$ cat src/rtl/adder64_chk_slice.sv
// One stage-1 reduction slice: dual-rail mismatch and local parity of the true sum.
module adder64_chk_slice #(
   parameter int SLICE = 16
) (
   input  logic [SLICE-1:0] s,
   input  logic [SLICE-1:0] s_inv,
   output logic             mismatch,
   output logic             parity
);

   // A healthy pair has s ^ s_inv all ones, so the XNOR term is zero everywhere.
   assign mismatch = |(s ^ s_inv ^ {SLICE{1'b1}});
   assign parity   = ^s;

endmodule

$ cat config.mk
export PLATFORM = ihp-sg13g2
export DESIGN_NAME = adder64_chk_slice
export DESIGN_NICKNAME = d
export VERILOG_FILES = /design/src/rtl/adder64_chk_slice.sv
export SDC_FILE = /design/constraint.sdc
export NUM_CORES = 1
export LEC_CHECK = 0
export ABC_AREA = 1
export BUFFER_PORTS_ARGS = -buffer_cell sg13g2_buf_2
export CORE_AREA = 20 20 83 86
export DETAILED_ROUTE_END_ITERATION = 16
export DIE_AREA = 0 0 103 106
export PLACE_DENSITY_LB_ADDON = 0.3
export RECOVER_POWER = 25
export SLEW_MARGIN = 25
export SYNTH_ARGS = -nofsm -noshare
export SYNTH_HDL_FRONTEND = slang
export SYNTH_SLANG_ARGS = --single-unit
$ cat constraint.sdc
create_clock -name vclk -period 1.3
set_input_delay 0.13 -clock vclk [all_inputs]
set_output_delay 0.13 -clock vclk [all_outputs]
set_load 0.01 [all_outputs]
-- After elaboration in Yosys (flattened, before gate mapping)
Cells that the tools add are included.
- register bits: 0
- output and inout port bits: 2
- word-level logic and storage cells: 4
- bitwise gates (word level): 2
- reductions and logical operators: 2
- operators by type and width (cell ; count):
    16-bit inverter ; 1
    16-bit OR reduction ; 1
    16-bit XOR reduction ; 1
    16-bit bitwise XOR ; 1

-- Depth between registers and ports, before layout
Gate-level depths: netlist (run 1).
- depth in word-level cells: 3
- depth in mapped cells: 7

-- Least setup slack after synthesis (run 1)
Ideal clock, no wire load.
- path type: in2out
- start: input port s[5]
- end: output port parity
- arrival time: 0.616 ns
- required time: 1.170 ns
- path slack: 0.554 ns
- stages on the path: 5
- cells stage by stage: xnor2_1 > xor2_1 > xnor2_1 > nand2_1 > nand2_1
- word-level cells in the longest chain between the ends: 1
- ends and longest elaborated chain (what ; RTL line ; source):
    start: declaration ; 5 ; input logic [SLICE-1:0] s,
    16-bit XOR reduction ; 13 ; assign parity = ^s;
    end: declaration ; 8 ; output logic parity
Every way passes these cells.

-- Final worst setup path (run 1)
Same ends and word-level chain as after synthesis.

==> summary.md, run 1 <==
| Metric | Value |
|---|---|
| Post-CTS setup repair buffer count | 0 |
| Number of I/O pins | 34 |
| Share of layout cells above drive strength 1 | 31.43% |
| Most common cell after layout, fill and taps aside | sg13g2_buf_2 |
| Via count of the first global-routing pass | 573 |
| Worst setup endpoint | parity |
| Placed cells | 105 |
| Sequential cell count | 0 |
| Area of the die | 10920 µm² |
| Vias after detailed routing | 505 |
| Worst vdd ir | 1375 µV |
| Internal Dissipation | 0.08729 mW |
| Unique masters post-synth | 11 |
| Post-layout minimum cycle time | 931.4 ps |
| Final weighted congestion in routability-driven placement | 0.5407 |
| First-pass detailed-route iteration total | 2 |
| Combinational fraction of design power | 99.9% |
| Cell type with the highest aggregate area in the netlist | sg13g2_xnor2_1 |
| Final Hold Vio Count | 0 |
| Nets in the synthesized netlist | 103 |
| Type of destination of the critical path | output port |
| Tot Pwr | 0.1673 mW |
| Kind of path behind the tightest hold check | in -> out |
| Well-Tap Cells | 0 |
| Switching fraction of total power | 47.72% |
| Avg Inst Size Synth | 10.20 µm² |
| Hold Buf Count CTS | 0 |
| Crit share post-route | 71.64% |
| Pin slew with the least headroom to its limit | 144.2 ps |
| Total global-route track usage | 2.928% |
| Half-perimeter wire length of the detailed placement result | 2.154 mm |
| Antenna violations before repair | 0 |
| Number of endpoints failing setup at the final stage | 0 |
| Arrival @ worst endpoint | 800 ps |
| Initial core utilization | 19.18% |
| Wire length reported by the detailed router | 2.256 mm |
| Cell area after layout | 1031 µm² |
| Sequential cell fraction of total power | 0% |
| Leakage | 172.5 nW |
| Chip width | 103 µm |
| Antenna Cells | 0 |
| Critical Path Start | s[5] |
| Placement-stage cell area | 1032 µm² |
| Count of unresolved DRC violations after routing | 0 |
| Main area contributors after synthesis | sg13g2_xnor2_1, sg13g2_xor2_1, sg13g2_nand2_1 |
| Number of placement rows | 16 |
| Post-synthesis cell area | 723.9 µm² |
| Reported max-cap violation count | 0 |
| CORE AREA | 3774 µm² |
| Number of standard cells after synthesis | 71 |
| Seq/Total Area, Yosys | 0% |
| Power group with the largest share | combinational cells |
| Endpoint required time on the critical path | 1170 ps |
| Worst Setup Slack, final | 368.6 ps |
| Run status | finished clean |
| Peak fanout along the critical path | 2 |
| Cts repair resizes | 0 |
| Post-route insts no fill | 105 |
| Count of clock buffers in the final design | 0 |
| Crit Path Class | in -> out |
| Routed via count divided by cell count | 4.810 |
| Aggregate global routing overflow | 0 |
| Area occupied by registers | 0 µm² |
| WL per Instance | 21.49 µm |
| Power attributed to sequential cells | 0 mW |
| Max-fanout violation count | 0 |
| Synthesis-to-finish area growth | 42.36% |
| Critical Path Source Type | input port |
| Setup Total Neg Slack | 0 ps |
| Antenna-violating nets left | 0 |
| Setup repair after global routing missed its margin | no |
| Highest Clock Rate | 1074 MHz |
| Fin nets | 139 |
| Initial DRC Count | 6 |
| Most frequent cells in the layout | sg13g2_buf_2, sg13g2_xnor2_1, sg13g2_nand2_1 |
| Power density cells | 162.3 nW/µm² |
| Combinational power | 0.167 mW |
| Sw Pwr | 0.07985 mW |
| Setup slack at placement | 357.2 ps |
| Warning count from the yosys run | 0 |
| Slew Viols, Final | 0 |
| Largest net degree at the start of global routing | 5 |
| I/O Buffers | 34 |
| Share of Yosys cell area claimed by the top area cell type | 32.08% |
| Normalized max-slew margin | 94.25% |
| Global-route wire length before repair | 3.578 mm |
| Die Span Y | 106 µm |
[worst min-delay path by stage]
stage | to | cells past startpoint | start | slack (ps)
final | mismatch | 6 | s_inv[15] | 570
after global placement | mismatch | 6 | s_inv[1] | 570
after floorplan | mismatch | 4 | s[15] | 410
after global routing | mismatch | 6 | s_inv[14] | 620
after detailed placement | mismatch | 6 | s_inv[15] | 570
after CTS | mismatch | 6 | s_inv[15] | 570
[layer usage]
| layer | routed length (µm) | track usage (%) | up-vias |
|---|---|---|---|
| Metal3 | 753 | 3.851 | 2 |
| Metal2 | 1501 | 8.598 | 208 |
| Metal4 | 2 | 0 | 0 |
| Metal5 | 0 | 0 | - |
| Metal1 | - | - | 295 |
[synthesized netlist by cell type]
| master | n |
|---|---|
| sg13g2_xnor2_1 | 16 |
| sg13g2_o21ai_1 | 2 |
| sg13g2_xor2_1 | 9 |
| sg13g2_nand4_1 | 3 |
| sg13g2_a22oi_1 | 2 |
| sg13g2_nor3_1 | 1 |
| sg13g2_a221oi_1 | 1 |
| sg13g2_nor2_1 | 13 |
| sg13g2_a21oi_1 | 3 |
| sg13g2_inv_1 | 5 |
| sg13g2_nand2_1 | 16 |
[stage by stage]
step           hold WS, ps  util (%)
2_1_floorplan        409.9         -
3_3_place_gp         569.7     27.36
4_1_cts              569.8     27.36
6_report             572.2     27.31
5_1_grt              619.5     27.31
3_5_place_dp         569.3     27.36
[worst max-delay path: stages]
cell and delay [ps]:
sg13g2_buf_2 60, sg13g2_xnor2_1 140, sg13g2_xor2_1 180, sg13g2_xnor2_1 110, sg13g2_nand2_1 60, sg13g2_nand2_1 40, sg13g2_buf_2 80
[kinds of logic after synthesis]
family | synth area share (%)
buf+inv | 3.760
simple gates | 34.84
compound gates | 11.27
xor+xnor | 50.13
[cell type report]
cell class,instances,area [µm²]
repair buffers,34,306.6
multi-input cells,66,696.7
inverters,5,27.22
fillers,285,2743
[power groups by stage]
stage                     Clock, mW  Combinational (mW)  Sequential [mW]
after floorplan                   0              0.0995                0
after global placement            0               0.167                0
after detailed placement          0               0.169                0
after CTS                         0               0.170                0
after global routing              0               0.188                0
(Power assumes the default switching activity.)
==> run 2, diff against run 1 <==
==> constraint.sdc (replaced) <==
create_clock -name vclk -period 0.83
set_input_delay 0.083 -clock vclk [all_inputs]
set_output_delay 0.083 -clock vclk [all_outputs]
set_load 0.01 [all_outputs]
==> run 2 against run 1 <==
Against the previous run: worst setup slack got worse by 360 ps; global-route usage rose by 0.14 points; die area did not move; cell count rose by 7.6%; via count rose by 3.2%; combinational power rose by 82%; count of clock-buffer cells in the layout did not move; first-iteration DRC count rose by 50%; flip-flop and latch count did not move; hold slack got worse by 120 ps; critical path depth rose by 2.
==> summary.md, run 2 (synthesis gave the netlist of run 1 again) <==
| Metric | Value |
|---|---|
| Count of unresolved DRC violations after routing | 0 (unchanged) |
| First-pass detailed-route iteration total | 3 (was 2) |
| CORE AREA | 3774 µm² (unchanged) |
| Hold path cells | 6 (unchanged) |
| Final Hold Vio Count | 0 (unchanged) |
| Largest net degree at the start of global routing | 5 (unchanged) |
| Sequential cell count | 0 (unchanged) |
| Total global-route track usage | 3.073% (was 2.928%) |
| Global-route wire length before repair | 3.722 mm (was 3.578 mm) |
| Cell with the most instances on the worst path | sg13g2_nand2_1 |
| Post-route insts no fill | 113 (was 105) |
| Combinational power | 0.304 mW (was 0.167 mW) |
| Peak fanout along the critical path | 2 (unchanged) |
| Wire length reported by the detailed router | 2.407 mm (was 2.256 mm) |
| Most frequent cells in the layout | sg13g2_buf_2, sg13g2_xnor2_1, sg13g2_nand2_1 (unchanged) |
| Die Span Y | 106 µm (unchanged) |
| CP max stage delay | 120 ps (was 180 ps) |
| Type of destination of the critical path | output port (unchanged) |
| Library cell contributing the largest single delay on the critical path | sg13g2_xnor2_1 (was sg13g2_xor2_1) |
| Count of clock buffers in the final design | 0 (unchanged) |
| Slew Viols, Final | 0 (unchanged) |
| Crit share post-route | 99.41% |
| Pin slew with the least headroom to its limit | 141.3 ps (was 144.2 ps) |
| I/O Buffers | 34 (unchanged) |
| Antenna-violating nets left | 0 (unchanged) |
| Aggregate global routing overflow | 0 (unchanged) |
| Post-route core utilization | 32.45% (was 27.31%) |
| Power group with the largest share | combinational cells (unchanged) |
| Area occupied by registers | 0 µm² (unchanged) |
| Reported max-cap violation count | 0 (unchanged) |
| Antenna violations before repair | 0 (unchanged) |
| Number of endpoints failing setup at the final stage | 0 (unchanged) |
| Switching fraction of total power | 43.22% (was 47.72%) |
| Arrival @ worst endpoint | 740 ps (was 800 ps) |
| Synthesis-to-finish area growth | 69.17% (was 42.36%) |
| Routed via count divided by cell count | 4.611 (was 4.810) |
| Tot Pwr | 0.3043 mW (was 0.1673 mW) |
| Well-Tap Cells | 0 (unchanged) |
| Power attributed to sequential cells | 0 mW |
| Setup Total Neg Slack | 0 ps (unchanged) |
| WL per Instance | 21.30 µm (was 21.49 µm) |
| Run status | finished clean (unchanged) |
| Initial DRC Count | 9 (was 6) |
| Normalized max-slew margin | 94.36% (was 94.25%) |
| Leakage | 166.5 nW (was 172.5 nW) |
| Share of layout cells above drive strength 1 | 30.97% (was 31.43%) |
| Most common cell after layout, fill and taps aside | sg13g2_buf_2 (unchanged) |
| Number of I/O pins | 34 (unchanged) |
| Crit Path Class | in -> out (unchanged) |
| Area of the die | 10920 µm² (unchanged) |
| Internal Dissipation | 0.1726 mW (was 0.08729 mW) |
| Worst vdd ir | 985.0 µV (was 1375 µV) |
| Ordered cell list for the critical path | buf_8 -> xnor2_1 -> buf_1 -> xnor2_1 -> nand2_1 -> nand2_1 -> nand2_1 -> nand2_1 -> buf_2 (was buf_2 -> xnor2_1 -> xor2_1 -> xnor2_1 -> nand2_1 -> nand2_1 -> buf_2) |
| Critical Path Source Type | input port (unchanged) |
| Initial core utilization | 19.18% (unchanged) |
| Via count of the first global-routing pass | 580 (was 573) |
| Number of placement rows | 16 (unchanged) |
| Tightest hold margin | 452.4 ps (was 572.2 ps) |
| Sequential cell fraction of total power | 0% (about the same) |
| Final weighted congestion in routability-driven placement | 0.5322 (was 0.5407) |
| Highest Clock Rate | 1212 MHz |
| Antenna Cells | 0 (unchanged) |
| Fin nets | 147 (was 139) |
| Sw Pwr | 0.1315 mW (was 0.07985 mW) |
| Kind of path behind the tightest hold check | in -> out (unchanged) |
| Power density cells | 248.5 nW/µm² (was 162.3 nW/µm²) |
| Half-perimeter wire length of the detailed placement result | 2.130 mm (was 2.154 mm) |
| Combinational fraction of design power | 100.0% (was 99.9%) |
| Chip width | 103 µm (unchanged) |
| Placed cells | 111 (was 105) |
| Post-layout minimum cycle time | 825.1 ps |
| Setup repair after global routing missed its margin | yes (was no) |
| Hold Buf Count CTS | 0 (unchanged) |
| Vias after detailed routing | 521 (was 505) |
| Max-fanout violation count | 0 (unchanged) |
| Endpoint required time on the critical path | 750 ps (was 1170 ps) |
==> run 2: cell count changes in the layout (fill, tap and decap cells not counted) <==
cell            change
sg13g2_buf_16       +2
sg13g2_buf_1        +7
sg13g2_buf_8        +4
sg13g2_nand2_1      -1
sg13g2_nand2_2      +1
sg13g2_buf_2        -5
==> run 2: stage by stage <==
step	area, µm²	setup WS [ps]
after detailed placement	1076	-6.705
after CTS	1119	1.568
after global routing	1225	-55.94
after global placement	1076	10.77
final	1225	4.903
after floorplan	723.9	178.3
==> run 2: worst max-delay path: cells and delay by family <==
kind,cells,cell delay [ps]
xor gates and xnor gates,2,210
buffers and inverters,3,250
and+or+nand+nor,4,190
==> run 2: final cells by class <==
cell class | instances | area [µm²]
fillers | 268 | 2549
multi-input cells | 66 | 700.4
repair buffers | 42 | 497.1
inverters | 5 | 27.22
==> run 2: per-layer routing <==
metal	routed length (µm)	GRT usage (%)
Metal5	0	0
Metal4	10	0
Metal2	1621	9.701
Metal3	775	3.555
==> run 2: final timing paths <==
| kind | startpoint | to | slack, ps |
|---|---|---|---|
| setup / recovery | s[5] | parity | 5 |
| hold / removal | s[15] | mismatch | 450 |
==> run 2: what timing repair did <==
| action | CTS | global route |
|---|---|---|
| gates cloned | 0 | 0 |
| pin swaps | 5 | 14 |
| setup endpoints to repair | 1 | 2 |
| hold endpoints to repair | 0 | 0 |
| resized for setup | 3 | 6 |
| setup buffers | 0 | 2 |
==> run 2: power by group through the flow <==
stage               clock network [mW]  registers (mW)  logic (mW)
global placement                     0               0       0.268
global route                         0               0       0.339
floorplan                            0               0       0.156
detailed placement                   0               0       0.271
CTS                                  0               0       0.282
==> run 3, diff against run 2 <==
--- a/config.mk
+++ b/config.mk
@@ -6,10 +6,11 @@
 export NUM_CORES = 1
 export LEC_CHECK = 0
 export ABC_AREA = 1
+export ABC_CLOCK_PERIOD_IN_PS = 830
 export BUFFER_PORTS_ARGS = -buffer_cell sg13g2_buf_2
-export CORE_AREA = 20 20 83 86
+export CORE_AREA = 24 24 87 90
 export DETAILED_ROUTE_END_ITERATION = 16
-export DIE_AREA = 0 0 103 106
+export DIE_AREA = 0 0 111 114
 export PLACE_DENSITY_LB_ADDON = 0.3
 export RECOVER_POWER = 25
 export SLEW_MARGIN = 25
==> constraint.sdc (replaced) <==
create_clock -name vclk -period 0.83
set_input_delay 0.083 -clock vclk [all_inputs]
set_output_delay 0.083 -clock vclk [all_outputs]
set_load 0.005 [all_outputs]
==> run 3 against run 2 <==
Against the previous run: hold slack improved by 8.8 ps; cell count rose by 1.8%; wire length rose by 9.4%; global-route usage fell by 0.38 points; critical path depth did not move; sequential share of layout area did not move; die area rose by 16%; count of clock-buffer cells in the layout did not move; total power rose by 2.3%; design area rose by 3.7%; worst setup slack got worse by 3.6 ps; highest routed layer unchanged.
==> summary.md, run 3 (synthesis gave the netlist of run 1 again) <==
| Metric | Value |
|---|---|
| Area occupied by registers | 0 µm² (unchanged) |
| Final weighted congestion in routability-driven placement | 0.5139 (was 0.5322) |
| Hold Buf Count CTS | 0 (unchanged) |
| Leakage | 164.6 nW (was 166.5 nW) |
| Wire length on Metal4 | 15 µm (was 10 µm) |
| Number of placement rows | 16 (unchanged) |
| Slew Viols, Final | 0 (unchanged) |
| Total global-route track usage | 2.695% (was 3.073%) |
| Sequential cell fraction of total power | 0% (about the same) |
| Most frequent cells in the layout | sg13g2_buf_2, sg13g2_xnor2_1, sg13g2_nand2_1 (unchanged) |
| Vias after detailed routing | 546 (was 521) |
| Sw Pwr | 0.1290 mW (was 0.1315 mW) |
| Tightest hold margin | 461.2 ps (was 452.4 ps) |
| Setup repair after global routing missed its margin | yes (unchanged) |
| Tot Pwr | 0.3112 mW (was 0.3043 mW) |
| Warning count from the yosys run | 1 (was 0) |
| Reported max-cap violation count | 0 (unchanged) |
| Crit Path Class | in -> out (unchanged) |
| Critical Path Source Type | input port (unchanged) |
| Antenna-violating nets left | 0 (unchanged) |
| Filler cell count | 277 (was 268) |
| Final Hold Vio Count | 0 (unchanged) |
| Placement-stage cell area | 1069 µm² (was 1076 µm²) |
| Combinational power | 0.311 mW (was 0.304 mW) |
| Number of endpoints failing setup at the final stage | 0 (unchanged) |
| Antenna Cells | 0 (unchanged) |
| Post-layout minimum cycle time | 828.7 ps (was 825.1 ps) |
| Count of clock buffers in the final design | 0 (unchanged) |
| Sequential cell count | 0 (unchanged) |
| Endpoint required time on the critical path | 750 ps (about the same) |
| Fin nets | 149 (was 147) |
| Initial DRC Count | 30 (was 9) |
| Cell area after layout | 1270 µm² (was 1225 µm²) |
| Well-Tap Cells | 0 (unchanged) |
| Highest Clock Rate | 1207 MHz (was 1212 MHz) |
| CORE AREA | 3803 µm² (was 3774 µm²) |
| Setup Total Neg Slack | 0 ps (unchanged) |
| Antenna violations before repair | 0 (unchanged) |
| Switching fraction of total power | 41.46% (was 43.22%) |
| Metal3 WL post-DR | 849 µm (was 775 µm) |
| Largest net degree at the start of global routing | 5 (unchanged) |
| Aggregate global routing overflow | 0 (unchanged) |
| Share of layout cells above drive strength 1 | 33.04% (was 30.97%) |
| Global-route wire length before repair | 3.758 mm (was 3.722 mm) |
| Kind of path behind the tightest hold check | in -> out (unchanged) |
| Peak fanout along the critical path | 2 (unchanged) |
| Internal Dissipation | 0.1820 mW (was 0.1726 mW) |
| Chip width | 111 µm (was 103 µm) |
| Arrival @ worst endpoint | 750 ps (was 740 ps) |
| First-pass detailed-route iteration total | 4 (was 3) |
| Type of destination of the critical path | output port (unchanged) |
| Routed Metal2 length | 1.769 mm (was 1.621 mm) |
| Combinational fraction of design power | 100.0% (about the same) |
| I/O Buffers | 34 (unchanged) |
| Synthesis-to-finish area growth | 75.44% (was 69.17%) |
| Count of unresolved DRC violations after routing | 0 (unchanged) |
| Most common cell after layout, fill and taps aside | sg13g2_buf_2 (unchanged) |
| Initial core utilization | 19.04% (was 19.18%) |
| Power group with the largest share | combinational cells (unchanged) |
| Number of I/O pins | 34 (unchanged) |
| Die Span Y | 114 µm (was 106 µm) |
| Multi-input logic area | 707.6 µm² (was 700.4 µm²) |
| Area of the die | 12650 µm² (was 10920 µm²) |
| Wire length reported by the detailed router | 2.634 mm (was 2.407 mm) |
| Pin slew with the least headroom to its limit | 149.9 ps (was 141.3 ps) |
| Half-perimeter wire length of the detailed placement result | 2.262 mm (was 2.130 mm) |
| Power attributed to sequential cells | 0 mW |
| Normalized max-slew margin | 94.02% (was 94.36%) |
| Routed via count divided by cell count | 4.748 (was 4.611) |
| WL per Instance | 22.90 µm (was 21.30 µm) |
| Max-fanout violation count | 0 (unchanged) |
| Crit share post-route | 99.85% (was 99.41%) |
| Worst vdd ir | 1070 µV (was 985.0 µV) |
| Power density cells | 245.1 nW/µm² (was 248.5 nW/µm²) |
| Via count of the first global-routing pass | 574 (was 580) |
| Run status | finished clean (unchanged) |
run 3: changes by cell type in the layout (fill, tap and decap cells not counted), sizes merged:
cell and change:
buf +2
run 3: path summary, 6_finish.rpt:
path / startpoint / to / slack (ps) / cells after the start
setup / recovery: s[1] / parity / 1 / 9
hold / removal: s_inv[1] / mismatch / 460 / 6
run 3: layout make-up:
| cell class | count | area share [%] |
|---|---|---|
| repair buffers | 44 | 42.14 |
| inverters | 5 | 2.143 |
| multi-input cells | 66 | 55.71 |
run 3: routing by layer:
metal / vias up / GRT usage (%) / part of all wire (%)
Metal5: - / 0 / 0
Metal4: 0 / 0 / 0.57
Metal3: 4 / 3.438 / 32
Metal2: 224 / 7.983 / 67
Metal1: 318 / - / -
run 3: per-stage QoR:
step / worst slack, ps / instances / utilization, %
after CTS: 5.700 / 111 / 29.06
final: 1.277 / 115 / 33.40
after global routing: -88.56 / 115 / 33.40
after global placement: 16.08 / 110 / 28.10
after detailed placement: -0.3870 / 110 / 28.10
after floorplan: 193.8 / 71 / -
run 3: timing repair:
item	in CTS	in global routing
setup endpoints to repair	1	2
setup buffers	1	4
pin swaps	6	23
gates cloned	0	0
gates resized for setup	2	14
run 3: critical path: stages:
cell	delay, ps
sg13g2_buf_2	60
sg13g2_xnor2_1	140
sg13g2_buf_1	110
sg13g2_xor2_1	100
sg13g2_nand2_1	50
sg13g2_nand2_1	40
sg13g2_nand2_1	50
sg13g2_nand2_1	30
sg13g2_buf_2	70
run 3: power by group through the flow:
| stage | clock network, mW | logic (mW) | registers, mW |
|---|---|---|---|
| 2_1_floorplan | 0 | 0.152 | 0 |
| 3_3_place_gp | 0 | 0.262 | 0 |
| 3_5_place_dp | 0 | 0.265 | 0 |
| 4_1_cts | 0 | 0.275 | 0 |
| 5_1_grt | 0 | 0.351 | 0 |
